[src/rtl/pipeline_hazard_controller.sv]
// Execute-stage sequencing controller: load-use stall insertion, taken-jump
// flush sequencing, ALU operand forwarding selects and saturating
// stall/flush performance counters.
module pipeline_hazard_controller #(
  parameter int REG_W        = 3,
  parameter int FLUSH_CYCLES = 2
) (
  input  logic             clk,
  input  logic             rst,
  input  logic             jump_occured,
  input  logic [REG_W-1:0] id_rs1,
  input  logic [REG_W-1:0] id_rs2,
  input  logic             id_uses_rs1,
  input  logic             id_uses_rs2,
  input  logic [REG_W-1:0] ex_rd,
  input  logic             ex_reg_write,
  input  logic             ex_mem_read,
  input  logic [REG_W-1:0] mem_rd,
  input  logic             mem_reg_write,
  input  logic [REG_W-1:0] wb_rd,
  input  logic             wb_reg_write,
  output logic             pc_write_en,
  output logic             ifid_write_en,
  output logic             ifid_flush,
  output logic             idex_flush,
  output logic [1:0]       fwd_a_sel,
  output logic [1:0]       fwd_b_sel,
  output logic [15:0]      stall_count,
  output logic [15:0]      flush_count
);

  typedef enum logic [1:0] {
    RUN        = 2'd0,
    LOAD_STALL = 2'd1,
    FLUSH      = 2'd2
  } state_t;

  // Cycles still to flush after the detection cycle; the detection cycle
  // itself is the first flush cycle, so FLUSH holds FLUSH_CYCLES-1 cycles.
  localparam logic [2:0] FCNT_INIT = (FLUSH_CYCLES > 1) ? 3'(FLUSH_CYCLES - 2) : 3'd0;

  state_t     state;
  logic [2:0] fcnt;
  logic       load_use;
  logic       jump_take;
  logic       stall_take;

  // Counters hold at all-ones instead of wrapping.
  function automatic logic [15:0] sat_inc(input logic [15:0] c);
    return (c == 16'hFFFF) ? c : c + 16'd1;
  endfunction

  // Newest result wins: result_buf (1) over result_buf2 (2) over register file (0).
  function automatic logic [1:0] fwd_select(
    input logic [REG_W-1:0] src,
    input logic [REG_W-1:0] m_rd,
    input logic             m_we,
    input logic [REG_W-1:0] w_rd,
    input logic             w_we
  );
    if (m_we && (m_rd == src))      return 2'd1;
    else if (w_we && (w_rd == src)) return 2'd2;
    else                            return 2'd0;
  endfunction

  assign load_use = ex_mem_read && ex_reg_write &&
                    ((id_uses_rs1 && (id_rs1 == ex_rd)) ||
                     (id_uses_rs2 && (id_rs2 == ex_rd)));

  // A jump seen during FLUSH belongs to a squashed instruction and is ignored.
  assign jump_take  = jump_occured && (state != FLUSH);
  // Hazard detection only runs in RUN so back-to-back bubbles never occur.
  assign stall_take = (state == RUN) && !jump_occured && load_use;

  assign fwd_a_sel = fwd_select(id_rs1, mem_rd, mem_reg_write, wb_rd, wb_reg_write);
  assign fwd_b_sel = fwd_select(id_rs2, mem_rd, mem_reg_write, wb_rd, wb_reg_write);

  // Pipeline register controls from current state and current inputs.
  always_comb begin
    pc_write_en   = 1'b1;
    ifid_write_en = 1'b1;
    ifid_flush    = 1'b0;
    idex_flush    = 1'b0;
    unique case (state)
      RUN: begin
        if (jump_occured) begin
          ifid_flush = 1'b1;
          idex_flush = 1'b1;
        end else if (load_use) begin
          pc_write_en   = 1'b0;
          ifid_write_en = 1'b0;
          idex_flush    = 1'b1;
        end
      end
      LOAD_STALL: begin
        if (jump_occured) begin
          ifid_flush = 1'b1;
          idex_flush = 1'b1;
        end
      end
      FLUSH: begin
        ifid_flush = 1'b1;
        idex_flush = 1'b1;
      end
      default: ;
    endcase
  end

  // FSM sequencing, flush down-counter and performance counters.
  always_ff @(posedge clk or posedge rst) begin
    if (rst) begin
      state       <= RUN;
      fcnt        <= 3'd0;
      stall_count <= 16'd0;
      flush_count <= 16'd0;
    end else begin
      if (jump_take)  flush_count <= sat_inc(flush_count);
      if (stall_take) stall_count <= sat_inc(stall_count);
      unique case (state)
        RUN, LOAD_STALL: begin
          if (jump_take) begin
            if (FLUSH_CYCLES > 1) begin
              state <= FLUSH;
              fcnt  <= FCNT_INIT;
            end else begin
              state <= RUN;
            end
          end else if (stall_take) begin
            state <= LOAD_STALL;
          end else begin
            state <= RUN;
          end
        end
        FLUSH: begin
          if (fcnt == 3'd0) state <= RUN;
          else              fcnt  <= fcnt - 3'd1;
        end
        default: state <= RUN;
      endcase
    end
  end

endmodule

[config.mk]
export PLATFORM = asap7
export DESIGN_NAME = pipeline_hazard_controller
export DESIGN_NICKNAME = d
export VERILOG_FILES = /design/src/rtl/pipeline_hazard_controller.sv
export SDC_FILE = /design/constraint.sdc
export NUM_CORES = 1
export LEC_CHECK = 0
export BUFFER_PORTS_ARGS = -buffer_cell BUFx2_ASAP7_75t_R
export CORE_ASPECT_RATIO = 1.2
export CORE_MARGIN = 2
export CORE_UTILIZATION = 54
export CORNER = WC
export CTS_BUF_LIST = BUFx4_ASAP7_75t_R BUFx8_ASAP7_75t_R BUFx16f_ASAP7_75t_R
export DETAILED_ROUTE_END_ITERATION = 10
export PLACE_DENSITY = 0.78
export SKIP_CTS_REPAIR_TIMING = 1
export SLEW_MARGIN = 20
export SYNTH_ARGS = -nofsm -noshare
export SYNTH_HDL_FRONTEND = slang
export SYNTH_SLANG_ARGS = --single-unit
[constraint.sdc]
# times in ps, capacitances in fF
create_clock -name clk -period 590 [get_ports clk]
set_clock_uncertainty 15 [all_clocks]
set_input_delay 29.5 -clock clk [delete_from_list [all_inputs] [get_ports clk]]
set_output_delay 29.5 -clock clk [all_outputs]
set_load 1 [all_outputs]
==> flow_summary_export.csv, run 1 <==
group,metric,value,unit
cts,cts.clk_slew.worst_paths,34,ps
yosys,syn_avg_cell_area,0.148,sq um
yosys,ys_seq_area_share,43.4,%
flow_run,maxCapViolCount,0,
worst_setup_path,cp_cell_sequence,"OR4x1 > NOR3x1 > AO21x1 > OR5x2 > XNOR2x2",
yosys,synthCells,218,
yosys,synth_ff_type,"DFFASRHQNx1",
drt,dr.pass1.iters,4,
yosys,synth_top_area_share,43.4,%
drt,dr.first_iter.drc_count,38,
drt,ant_nets,0,
floorplan,initial_core_util,57.3,%
sta,setup_viol,0,
worst_setup_path,path_class,"reg -> reg",
global_routing,grt_max_degree,38,
yosys,yosys.area.top_type,"DFFASRHQNx1",
yosys,netlist_top_cells_area,"DFFASRHQNx1 (43%), XNOR2x2 (15%), INVx1 (5.4%)",
cts,cts.sinks,37,
power_and_ir_drop,p_leak,397,nW
worst_setup_path,worst_path_max_delay_cell,"DFFASRHQNx1",
floorplan,die_area,138,sq um
placement,place.gp.congestion,0.560,
layout,layout-drive-gt1-share,41.9,%
floorplan,fp.dieH,12.5,microns
layout,area_growth,26.3,%
cts,cts-root-buf,"BUFx4",
yosys,yosysWarnings,1,
drt,drcViolationCount,0,
worst_setup_path,cp-start-kind,"flop",
yosys,ys_ff_latch,37,
drt,viasPerCell,5.95,
sta,max_slew_margin,62.5,%
drt,vias,2273,
floorplan,core_area,56.4,sq um
power_and_ir_drop,clkPwrFrac,17.4,%
power_and_ir_drop,p_per_area,4770,nW/um^2
power_and_ir_drop,ir_worst_vdd,1.09,mV
sta,fmax,2.09,GHz
layout,fin_nets,345,
cts,h-tree-depth,2,
worst_setup_path,worstPathMaxFanout,11,
worst_setup_path,worstSetupEndpointType,"flop",
yosys,synth-async-reset-ratio,100,%
power_and_ir_drop,seq_power_share,43.9,%
sta,fin_crit_sh,81.2,%
floorplan,io_pins,64,
worst_setup_path,cp.required,628,ps
drt,routed_wl,642,microns
sta,whs,8.15,ps
sta,hold_viol,0,
floorplan,die_x,11.1,microns
yosys,synth_cell_types,29,
sta,fin_setup_tns,0,ps
cts,clock_path_buffers,2,
power_and_ir_drop,internal-power,0.127,mW
placement,numPortBuffers,63,
drt,wire_per_inst,1.68,microns
sta,fin_crit,479,ps
layout,diodes,0,
power_and_ir_drop,swShare,34.5,%
worst_setup_path,critPathMaxStageDelay,113,ps
worst_setup_path,arrival,517,ps
placement,dpl.hpwl,519,microns
hold_path,hold_class,"in -> reg",
status,status,"finished, final reports clean",
floorplan,std_cell_rows,30,
sta,worst_pin_slew,120,ps
global_routing,first_global_vias,2215,
global_routing,grt_overflow,0,
cts,cts_made_buffers,5,
sta,finalMaxSlewViolations,0,
sta,rsz0062_at_grt,"no",
power_and_ir_drop,switching_power,0.0672,mW
cts,clock_latency,80,ps
power_and_ir_drop,combPwrFrac,38.8,%
global_routing,grt_pass1_wl,1030,microns
yosys,synthesis.area,32.3,sq um
global_routing,grt_use_total,5.70,%
cts,cts_tree,"built",
flip-flops by register name (all words and copies together), names as in the netlist:
register     count
flush_count     16
stall_count     16
fcnt             3
state            2
synth_stat cells (all sizes together) (2+ instances only):
| library cell | count |
|---|---|
| INV | 41 |
| AND2 | 4 |
| OR3 | 10 |
| AND3 | 11 |
| OA211 | 2 |
| NAND2 | 6 |
| XNOR2 | 37 |
| OR4 | 13 |
| DFFASRHQN | 37 |
| AND4 | 12 |
| NOR2 | 7 |
| AO21 | 6 |
| XOR2 | 6 |
| OAI21 | 5 |
| BUF | 10 |
| OR5 | 2 |
| OR2 | 2 |
cell usage in the layout, fill, tap and decap left out, types with 2 or more instances in the layout:
cell type,netlist,final
BUFx2,8,68
INVx1,40,39
DFFASRHQNx1,37,37
TIEHIx1,1,37
XNOR2x2,31,31
AND4x1,12,12
AND3x1,11,11
OR3x1,10,10
OR4x1,8,8
NOR2x1,7,7
XNOR2x1,6,6
AO21x1,6,6
XOR2x2,6,6
BUFx4,0,6
NAND2x1,5,5
OAI21x1,5,5
OR4x2,5,5
AND2x2,4,4
INVx2,0,3
OR2x2,2,2
OR5x2,2,2
OA211x2,2,2
cell families (layout without fill, tap and decap cells):
family / count (synthesis) / after routing / share of synthesized area, %
xor+xnor: 43 / 43 / 21.6
flops: 37 / 37 / 43.4
buf+inv: 51 / 119 / 8.34
compound gates: 17 / 17 / 5.77
simple gates: 69 / 69 / 20.8
other cells: 1 / 37 / 0.135
critical path, delay by kind of cell, from the launching register on:
| family | cells | cell delay, ps |
|---|---|---|
| and+or+nand+nor | 3 | 202 |
| AOI/OAI and AO/OA | 1 | 74 |
| DFF | 1 | 113 |
| xor gates and xnor gates | 1 | 46 |
final timing paths:
kind	startpoint	end	slack, ps	depth (start not counted)
setup / recovery	flush_count[1]$_DFFE_PP0P_	flush_count[12]$_DFFE_PP0P_	111	5
hold / removal	jump_occured	fcnt[0]$_DFFE_PP0P_	8	4
setup reg to reg	flush_count[1]$_DFFE_PP0P_	flush_count[12]$_DFFE_PP0P_	111	5
hold reg to reg	flush_count[15]$_DFFE_PP0P_	flush_count[15]$_DFFE_PP0P_	73	1
max in group asynchronous	rst	stall_count[15]$_DFFE_PP0P_	475	6
min in group asynchronous	rst	flush_count[7]$_DFFE_PP0P_	18	5
routing by layer:
layer / wire [microns] / part of all wire [%] / global-route usage (%)
M2: 212 / 33 / 10.5
M3: 307 / 48 / 11.5
M4: 77 / 12 / 3.50
M5: 45 / 7.0 / 2.57
M6: 0 / 0 / 0
M7: 0 / 0 / 0
power groups by stage:
| stage | Sequential [mW] | Clock [mW] | Combinational [mW] |
|---|---|---|---|
| final | 0.0855 | 0.0339 | 0.0756 |
| after global routing | 0.0865 | 0.0363 | 0.0808 |
| after CTS | 0.0855 | 0.0341 | 0.0758 |
| after detailed placement | 0.0868 | 0 | 0.0756 |
| after global placement | 0.0862 | 0 | 0.0747 |
| after floorplan | 0.0846 | 0 | 0.0542 |
metrics by stage:
step | util (%) | instance area, sq um | instances | power [mW] | setup WS (ps)
6_report | 72.4 | 40.8 | 382 | 0.195 | 111
5_1_grt | 72.4 | 40.8 | 382 | 0.204 | 100
4_1_cts | 71.1 | 40.1 | 375 | 0.195 | 112
3_5_place_dp | 69.8 | 39.4 | 367 | 0.162 | 117
3_3_place_gp | 69.8 | 39.4 | 367 | 0.161 | 128
2_1_floorplan | - | 33.9 | 254 | 0.139 | 132
area by class of cell:
type,count,area [sq um]
clock buffer,6,0.612
timing repair buffer,70,5.31
clock inverter,2,0.117
fill,304,15.6
inverter,41,1.84
sequential,37,14.0
tie,37,1.62
multi-input combinational,129,15.6
tap,60,1.75
No activity file was read; power rests on OpenSTA's default activity.
==> inputs of run 2 (changes only) <==
--- a/config.mk
+++ b/config.mk
@@ -5,14 +5,15 @@
 export SDC_FILE = /design/constraint.sdc
 export NUM_CORES = 1
 export LEC_CHECK = 0
+export ABC_AREA = 1
 export BUFFER_PORTS_ARGS = -buffer_cell BUFx2_ASAP7_75t_R
 export CORE_ASPECT_RATIO = 1.2
 export CORE_MARGIN = 2
-export CORE_UTILIZATION = 54
+export CORE_UTILIZATION = 51
 export CORNER = WC
 export CTS_BUF_LIST = BUFx4_ASAP7_75t_R BUFx8_ASAP7_75t_R BUFx16f_ASAP7_75t_R
 export DETAILED_ROUTE_END_ITERATION = 10
-export PLACE_DENSITY = 0.78
+export PLACE_DENSITY = 0.76
 export SKIP_CTS_REPAIR_TIMING = 1
 export SLEW_MARGIN = 20
 export SYNTH_ARGS = -nofsm -noshare
==> constraint.sdc (replaced) <==
# times in ps, capacitances in fF
create_clock -name clk -period 432 [get_ports clk]
set_clock_uncertainty 15 [all_clocks]
set_input_delay 21.6 -clock clk [delete_from_list [all_inputs] [get_ports clk]]
set_output_delay 21.6 -clock clk [all_outputs]
set_load 1 [all_outputs]
==> run 2 against run 1 <==
Largest power group is now combinational logic. Hold slack worse by 8.7 ps. Register-to-register slack got worse by 91 ps. Cell count up 33%. Synthesized cell count grew 37%. Total power up 21%. Largest cell class unchanged. Critical endpoint is now stall_count[3]$_DFFE_PP0P_. Combinational power increased by 35%. The flow now finishes with violations (hold timing).
==> flow_summary_export.csv, run 2 <==
group,metric,value,unit
sta,fin_crit,412,ps
hold_path,hold_class,"in -> reg",
cts,cts.sinks,37,
yosys,synth_top_area_share,34.6,%
cts,cts_made_buffers,5,
power_and_ir_drop,swShare,35.1,%
yosys,ys_seq_area_share,34.6,%
worst_setup_path,critPathMaxStageDelay,109,ps
cts,cts.clk_slew.worst_paths,31,ps
worst_setup_path,rr_endpoint,"stall_count[3]$_DFFE_PP0P_",
floorplan,core_area,76.0,sq um
layout,final_common_cell,"BUFx2",
yosys,ys_ff_latch,37,
power_and_ir_drop,internal-power,0.152,mW
drt,viasPerCell,5.60,
layout,area_growth,27.9,%
layout,top_regs,"flush_count x16, stall_count x16, fcnt x3",
status,failed_checks,"hold timing",
yosys,yosysWarnings,1,
drt,dr.pass1.iters,4,
yosys,syn_avg_cell_area,0.136,sq um
yosys,synthesis.area,40.6,sq um
drt,wl_m4,69,microns
floorplan,die_x,12.1,microns
placement,dpl.hpwl,653,microns
worst_setup_path,reg2reg_from,"stall_count[1]$_DFFE_PP0P_",
yosys,netlist_top_cells_area,"DFFASRHQNx1 (35%), XOR2x2 (10%), OAI21x1 (9.5%)",
placement,place_ws,1.31,ps
placement,placed_area,48.8,sq um
sta,max_slew_margin,70.2,%
worst_setup_path,cp-start-kind,"flop",
worst_setup_path,cp.required,467,ps
sta,fin_crit_sh,95.4,%
yosys,synth_cell_types,30,
worst_setup_path,reg2reg_slack,20,ps
layout,fillers,438,
global_routing,grt_pass1_wl,1280,microns
power_and_ir_drop,p_per_area,4530,nW/um^2
cts,clock_latency,79,ps
yosys,synth.most_common_cell,"INVx1",
worst_setup_path,worstPathMaxFanout,6,
drt,routedLengthm2,256,microns
power_and_ir_drop,p_leak,573,nW
worst_setup_path,worstSetupEndpointType,"flop",
worst_setup_path,cp_cell_sequence,"NOR2x2 > NAND2x2 > NOR2x2 > NAND3x1 > NAND3x1 > BUFx2 > OAI21x1",
worst_setup_path,arrival,447,ps
global_routing,first_global_vias,2762,
cts,clock_path_buffers,2,
power_and_ir_drop,switching_power,0.0826,mW
drt,routed_wl,780,microns
sta,fmax,2.43,GHz
floorplan,io_pins,64,
floorplan,fp.dieH,13.8,microns
yosys,synth_ff_type,"DFFASRHQNx1",
cts,cts_tree,"built",
drt,vias,2838,
layout,diodes,0,
power_and_ir_drop,ir_worst_vdd,1.42,mV
worst_setup_path,path_class,"reg -> reg",
drt,dr.first_iter.drc_count,59,
power_and_ir_drop,seq_power_share,35.0,%
sta,finalMaxSlewViolations,0,
sta,setup_viol,0,
flow_run,maxCapViolCount,0,
yosys,yosys.area.top_type,"DFFASRHQNx1",
yosys,synth-async-reset-ratio,100,%
floorplan,std_cell_rows,35,
drt,drcViolationCount,0,
placement,place.gp.congestion,0.579,
drt,dr_wl_m3,409,microns
yosys,ys_top_cells_by_count,"INVx1 (51), DFFASRHQNx1 (37), OAI21x1 (33), NOR2x1 (31), NAND2x1 (29)",
sta,fin_ws,19.8,ps
sta,worst_pin_slew,95.2,ps
yosys,synthCells,299,
drt,ant_nets,0,
layout,layout-drive-gt1-share,42.3,%
placement,numPortBuffers,63,
worst_setup_path,path_buf_inv,1,
layout,final_core_util,68.3,%
worst_setup_path,critPathTopFamily,"simple AND/OR/NAND/NOR gates",
cts,cts-root-buf,"BUFx4",
worst_setup_path,crit_cells,7,
global_routing,grt_use_total,5.66,%
layout,final_cell_mix,"BUFx2 (97), INVx1 (50), DFFASRHQNx1 (37), TIEHIx1 (37), OAI21x1 (33)",
layout,stdcell_area,51.9,sq um
worst_setup_path,crit_end,"stall_count[3]$_DFFE_PP0P_",
status,status,"finished with violations",
worst_setup_path,worst_path_max_delay_cell,"DFFASRHQNx1",
worst_setup_path,cp-startpoint,"stall_count[1]$_DFFE_PP0P_",
drt,wire_per_inst,1.54,microns
power_and_ir_drop,combPwrFrac,43.6,%
placement,dp.cells,473,
layout,fin_nets,461,
floorplan,initial_core_util,53.4,%
cts,h-tree-depth,2,
worst_setup_path,rr_worst_depth,7,
global_routing,grt_max_degree,38,
sta,hold_viol,1,
sta,whs,-0.600,ps
global_routing,grt_overflow,0,
floorplan,die_area,167,sq um
layout,instances_no_fill,507,
sta,rsz0062_at_grt,"no",
power_and_ir_drop,clkPwrFrac,21.4,%
run 2: changes by cell type after synthesis, moves of 9 or more:
cell and change:
NAND2x1 +24, AND4x1 -9, AOI21x1 +13, XNOR2x2 -17, OAI21x1 +28, INVx1 +11
NOR2x1 +24, XOR2x2 +20
run 2: how the worst min path moves through the flow:
stage | from | to | slack (ps) | cells after the start
5_1_grt | id_uses_rs2 | state[0]$_DFFE_PP0P_ | 3 | 5
3_5_place_dp | jump_occured | fcnt[2]$_DFFE_PP0P_ | 62 | 3
4_1_cts | jump_occured | fcnt[2]$_DFFE_PP0P_ | -26 | 3
6_report | id_uses_rs2 | state[0]$_DFFE_PP0P_ | -0.6 | 5
2_1_floorplan | jump_occured | fcnt[2]$_DFFE_PP0P_ | 32 | 2
3_3_place_gp | jump_occured | fcnt[2]$_DFFE_PP0P_ | 63 | 3
run 2: worst min-delay path: cells and delay by family:
family                 cells  cell delay [ps]
AOI/OAI and AO/OA          1               17
buffers and inverters      1               25
and+or+nand+nor            3               52
run 2: layout make-up:
type	instances	area (sq um)	share of cell area (%)
clock buffer	7	0.787	1.52
inverter	56	2.62	5.06
multi-input combinational	198	22.9	44.2
sequential	37	14.0	27.0
tap	70	2.04	3.93
tie	37	1.62	3.12
timing repair buffer	102	7.86	15.1
run 2: per-layer routing:
| layer | up-vias | GRT usage (%) | part of all wire, % |
|---|---|---|---|
| M5 | 0 | 2.29 | 5.8 |
| M7 | - | 0 | 0 |
| M3 | 138 | 12.6 | 52 |
| M2 | 1506 | 10.2 | 33 |
| M1 | 1152 | - | - |
| M4 | 42 | 2.43 | 8.8 |
| M6 | 0 | 0 | 0 |
run 2: power groups by stage:
stage / Sequential [mW] / Combinational [mW] / Clock [mW]
floorplan: 0.0863 / 0.0663 / 0
CTS: 0.0833 / 0.0944 / 0.0507
global route: 0.0832 / 0.109 / 0.0534
finish: 0.0822 / 0.102 / 0.0504
detailed placement: 0.0849 / 0.0940 / 0
global placement: 0.0845 / 0.0931 / 0
run 2: cells by family after synthesis:
group / synth area share, %
simple gates: 24.5
buf+inv: 8.80
compound gates: 16.2
xor+xnor: 15.8
flops: 34.6
other cells: 0.108
run 2: through the flow:
stage | setup TNS (ps) | power (mW)
after global placement | 0 | 0.178
after detailed placement | 0 | 0.179
final | 0 | 0.235
after global routing | 0 | 0.245
after CTS | -3.82 | 0.228
after floorplan | 0 | 0.153
==> inputs of run 3 (changes only) <==
--- a/config.mk
+++ b/config.mk
@@ -13,6 +13,7 @@
 export CORNER = WC
 export CTS_BUF_LIST = BUFx4_ASAP7_75t_R BUFx8_ASAP7_75t_R BUFx16f_ASAP7_75t_R
 export DETAILED_ROUTE_END_ITERATION = 10
+export MAX_ROUTING_LAYER = M5
 export PLACE_DENSITY = 0.76
 export SKIP_CTS_REPAIR_TIMING = 1
 export SLEW_MARGIN = 20
==> run 3 against run 2 <==
First-iteration DRC count decreased by 22%. Register-to-register slack got worse by 5 ps. Setup slack lost 5.1 ps. Routed wire length shrank 0.64%. Flip-flop and latch count unchanged. Hold slack better by 2.0 ps. Largest cell class unchanged. Critical path type unchanged. Via count fell by 0.28%. The flow now finishes without violations.
==> flow_summary_export.csv, run 3 (same netlist as run 2, synthesis figures left out) <==
group,metric,value,unit
status,status,"finished, final reports clean",
cts,cts.sinks,37,
layout,final_cell_mix,"BUFx2 (106), INVx1 (50), DFFASRHQNx1 (37), TIEHIx1 (37), OAI21x1 (33)",
layout,instances_no_fill,519,
power_and_ir_drop,p_leak,594,nW
sta,hold_viol,0,
placement,numPortBuffers,63,
hold_path,hold_class,"in -> reg",
global_routing,first_global_vias,2786,
sta,fin_ws,14.7,ps
sta,finalMaxSlewViolations,0,
flow_run,maxCapViolCount,0,
drt,routed_wl,775,microns
sta,setup_viol,0,
floorplan,io_pins,64,
drt,dr.first_iter.drc_count,46,
layout,final_core_util,69.5,%
drt,viasPerCell,5.45,
worst_setup_path,path_class,"reg -> reg",
layout,final_common_cell,"BUFx2",
sta,max_slew_margin,68.3,%
layout,layout-drive-gt1-share,44.1,%
placement,place_ws,3.44,ps
floorplan,die_area,167,sq um
sta,fin_crit_sh,96.6,%
cts,cts_made_buffers,5,
sta,fin_crit,417,ps
sta,fmax,2.40,GHz
placement,place.gp.congestion,0.626,
placement,dp.cells,485,
global_routing,grt_use_total,7.44,%
global_routing,grt_overflow,0,
drt,routedLengthm2,268,microns
drt,vias,2830,
cts,cts.clk_slew.worst_paths,35,ps
floorplan,core_area,76.0,sq um
drt,drcViolationCount,0,
floorplan,fp.dieH,13.8,microns
cts,clock_latency,80,ps
layout,diodes,0,
floorplan,initial_core_util,53.4,%
placement,dpl.hpwl,647,microns
floorplan,std_cell_rows,35,
global_routing,grt_max_degree,38,
layout,top_regs,"flush_count x16, stall_count x16, fcnt x3",
drt,wire_per_inst,1.49,microns
cts,cts_tree,"built",
global_routing,grt_pass1_wl,1260,microns
cts,cts-root-buf,"BUFx4",
worst_setup_path,worstPathMaxFanout,9,
drt,ant_nets,0,
cts,h-tree-depth,2,
power_and_ir_drop,p_per_area,4340,nW/um^2
drt,wl_m4,59,microns
worst_setup_path,reg2reg_slack,15,ps
worst_setup_path,arrival,456,ps
sta,worst_pin_slew,101,ps
worst_setup_path,worstSetupEndpointType,"flop",
layout,area_growth,30.1,%
drt,dr.pass1.iters,4,
floorplan,die_x,12.1,microns
worst_setup_path,cp-start-kind,"flop",
layout,fin_nets,472,
power_and_ir_drop,ir_worst_vdd,1.45,mV
cts,clock_path_buffers,2,
worst_setup_path,cp.required,470,ps
drt,dr_wl_m3,406,microns
sta,rsz0062_at_grt,"yes",
-- run 3: path summary, 6_finish.rpt --
check | from | to | cells after the start
min | id_uses_rs2 | state[0]$_DFFE_PP0P_ | 5
min reg2reg | stall_count[15]$_DFFE_PP0P_ | stall_count[15]$_DFFE_PP0P_ | 1
max | flush_count[3]$_DFFE_PP0P_ | flush_count[8]$_DFFE_PP0P_ | 9
max in group asynchronous | rst | stall_count[1]$_DFFE_PP0P_ | 6
min in group asynchronous | rst | state[1]$_DFFE_PP0P_ | 5
max reg2reg | flush_count[3]$_DFFE_PP0P_ | flush_count[8]$_DFFE_PP0P_ | 9
-- run 3: worst max-delay path: stages (launching register included) --
cell and delay, ps:
DFFASRHQNx1 97, NOR2x1 32, NAND2x1 31, NOR2x2 29, NAND3x2 33, OAI21x1 32, BUFx6f 42, BUFx3 36
NOR2x1 15, AO21x2 24
-- run 3: where the power goes --
part           internal [mW]  switching (mW)  total, mW
Clock                 0.0205          0.0265     0.0470
Sequential            0.0722         0.00950     0.0818
Combinational         0.0521          0.0476      0.100
-- run 3: final cells by class --
| type | count | area [sq um] |
|---|---|---|
| clock buffer | 6 | 0.612 |
| clock inverter | 2 | 0.117 |
| fill | 425 | 23.2 |
| inverter | 56 | 2.62 |
| multi-input combinational | 198 | 23.1 |
| sequential | 37 | 14.0 |
| tap | 70 | 2.04 |
| tie | 37 | 1.62 |
| timing repair buffer | 113 | 8.69 |
-- run 3: layer usage --
layer  share of wire [%]  vias up  GRT usage [%]
M5                   5.2        0           2.29
M6                     0        0              -
M3                    52      104           12.4
M2                    35     1513           10.3
M4                   7.6       39           2.69
M7                     0        -              -
M1                     -     1174              -
-- run 3: stage by stage --
stage	cell area, sq um	TNS [ps]	hold WS [ps]	power [mW]
after floorplan	42.2	0	31.7	0.153
after global placement	49.7	0	62.8	0.180
after detailed placement	49.7	0	64.0	0.182
after CTS	50.4	-2.58	-27.9	0.228
after global routing	52.8	-1.68	0.278	0.239
final	52.8	0	1.43	0.229
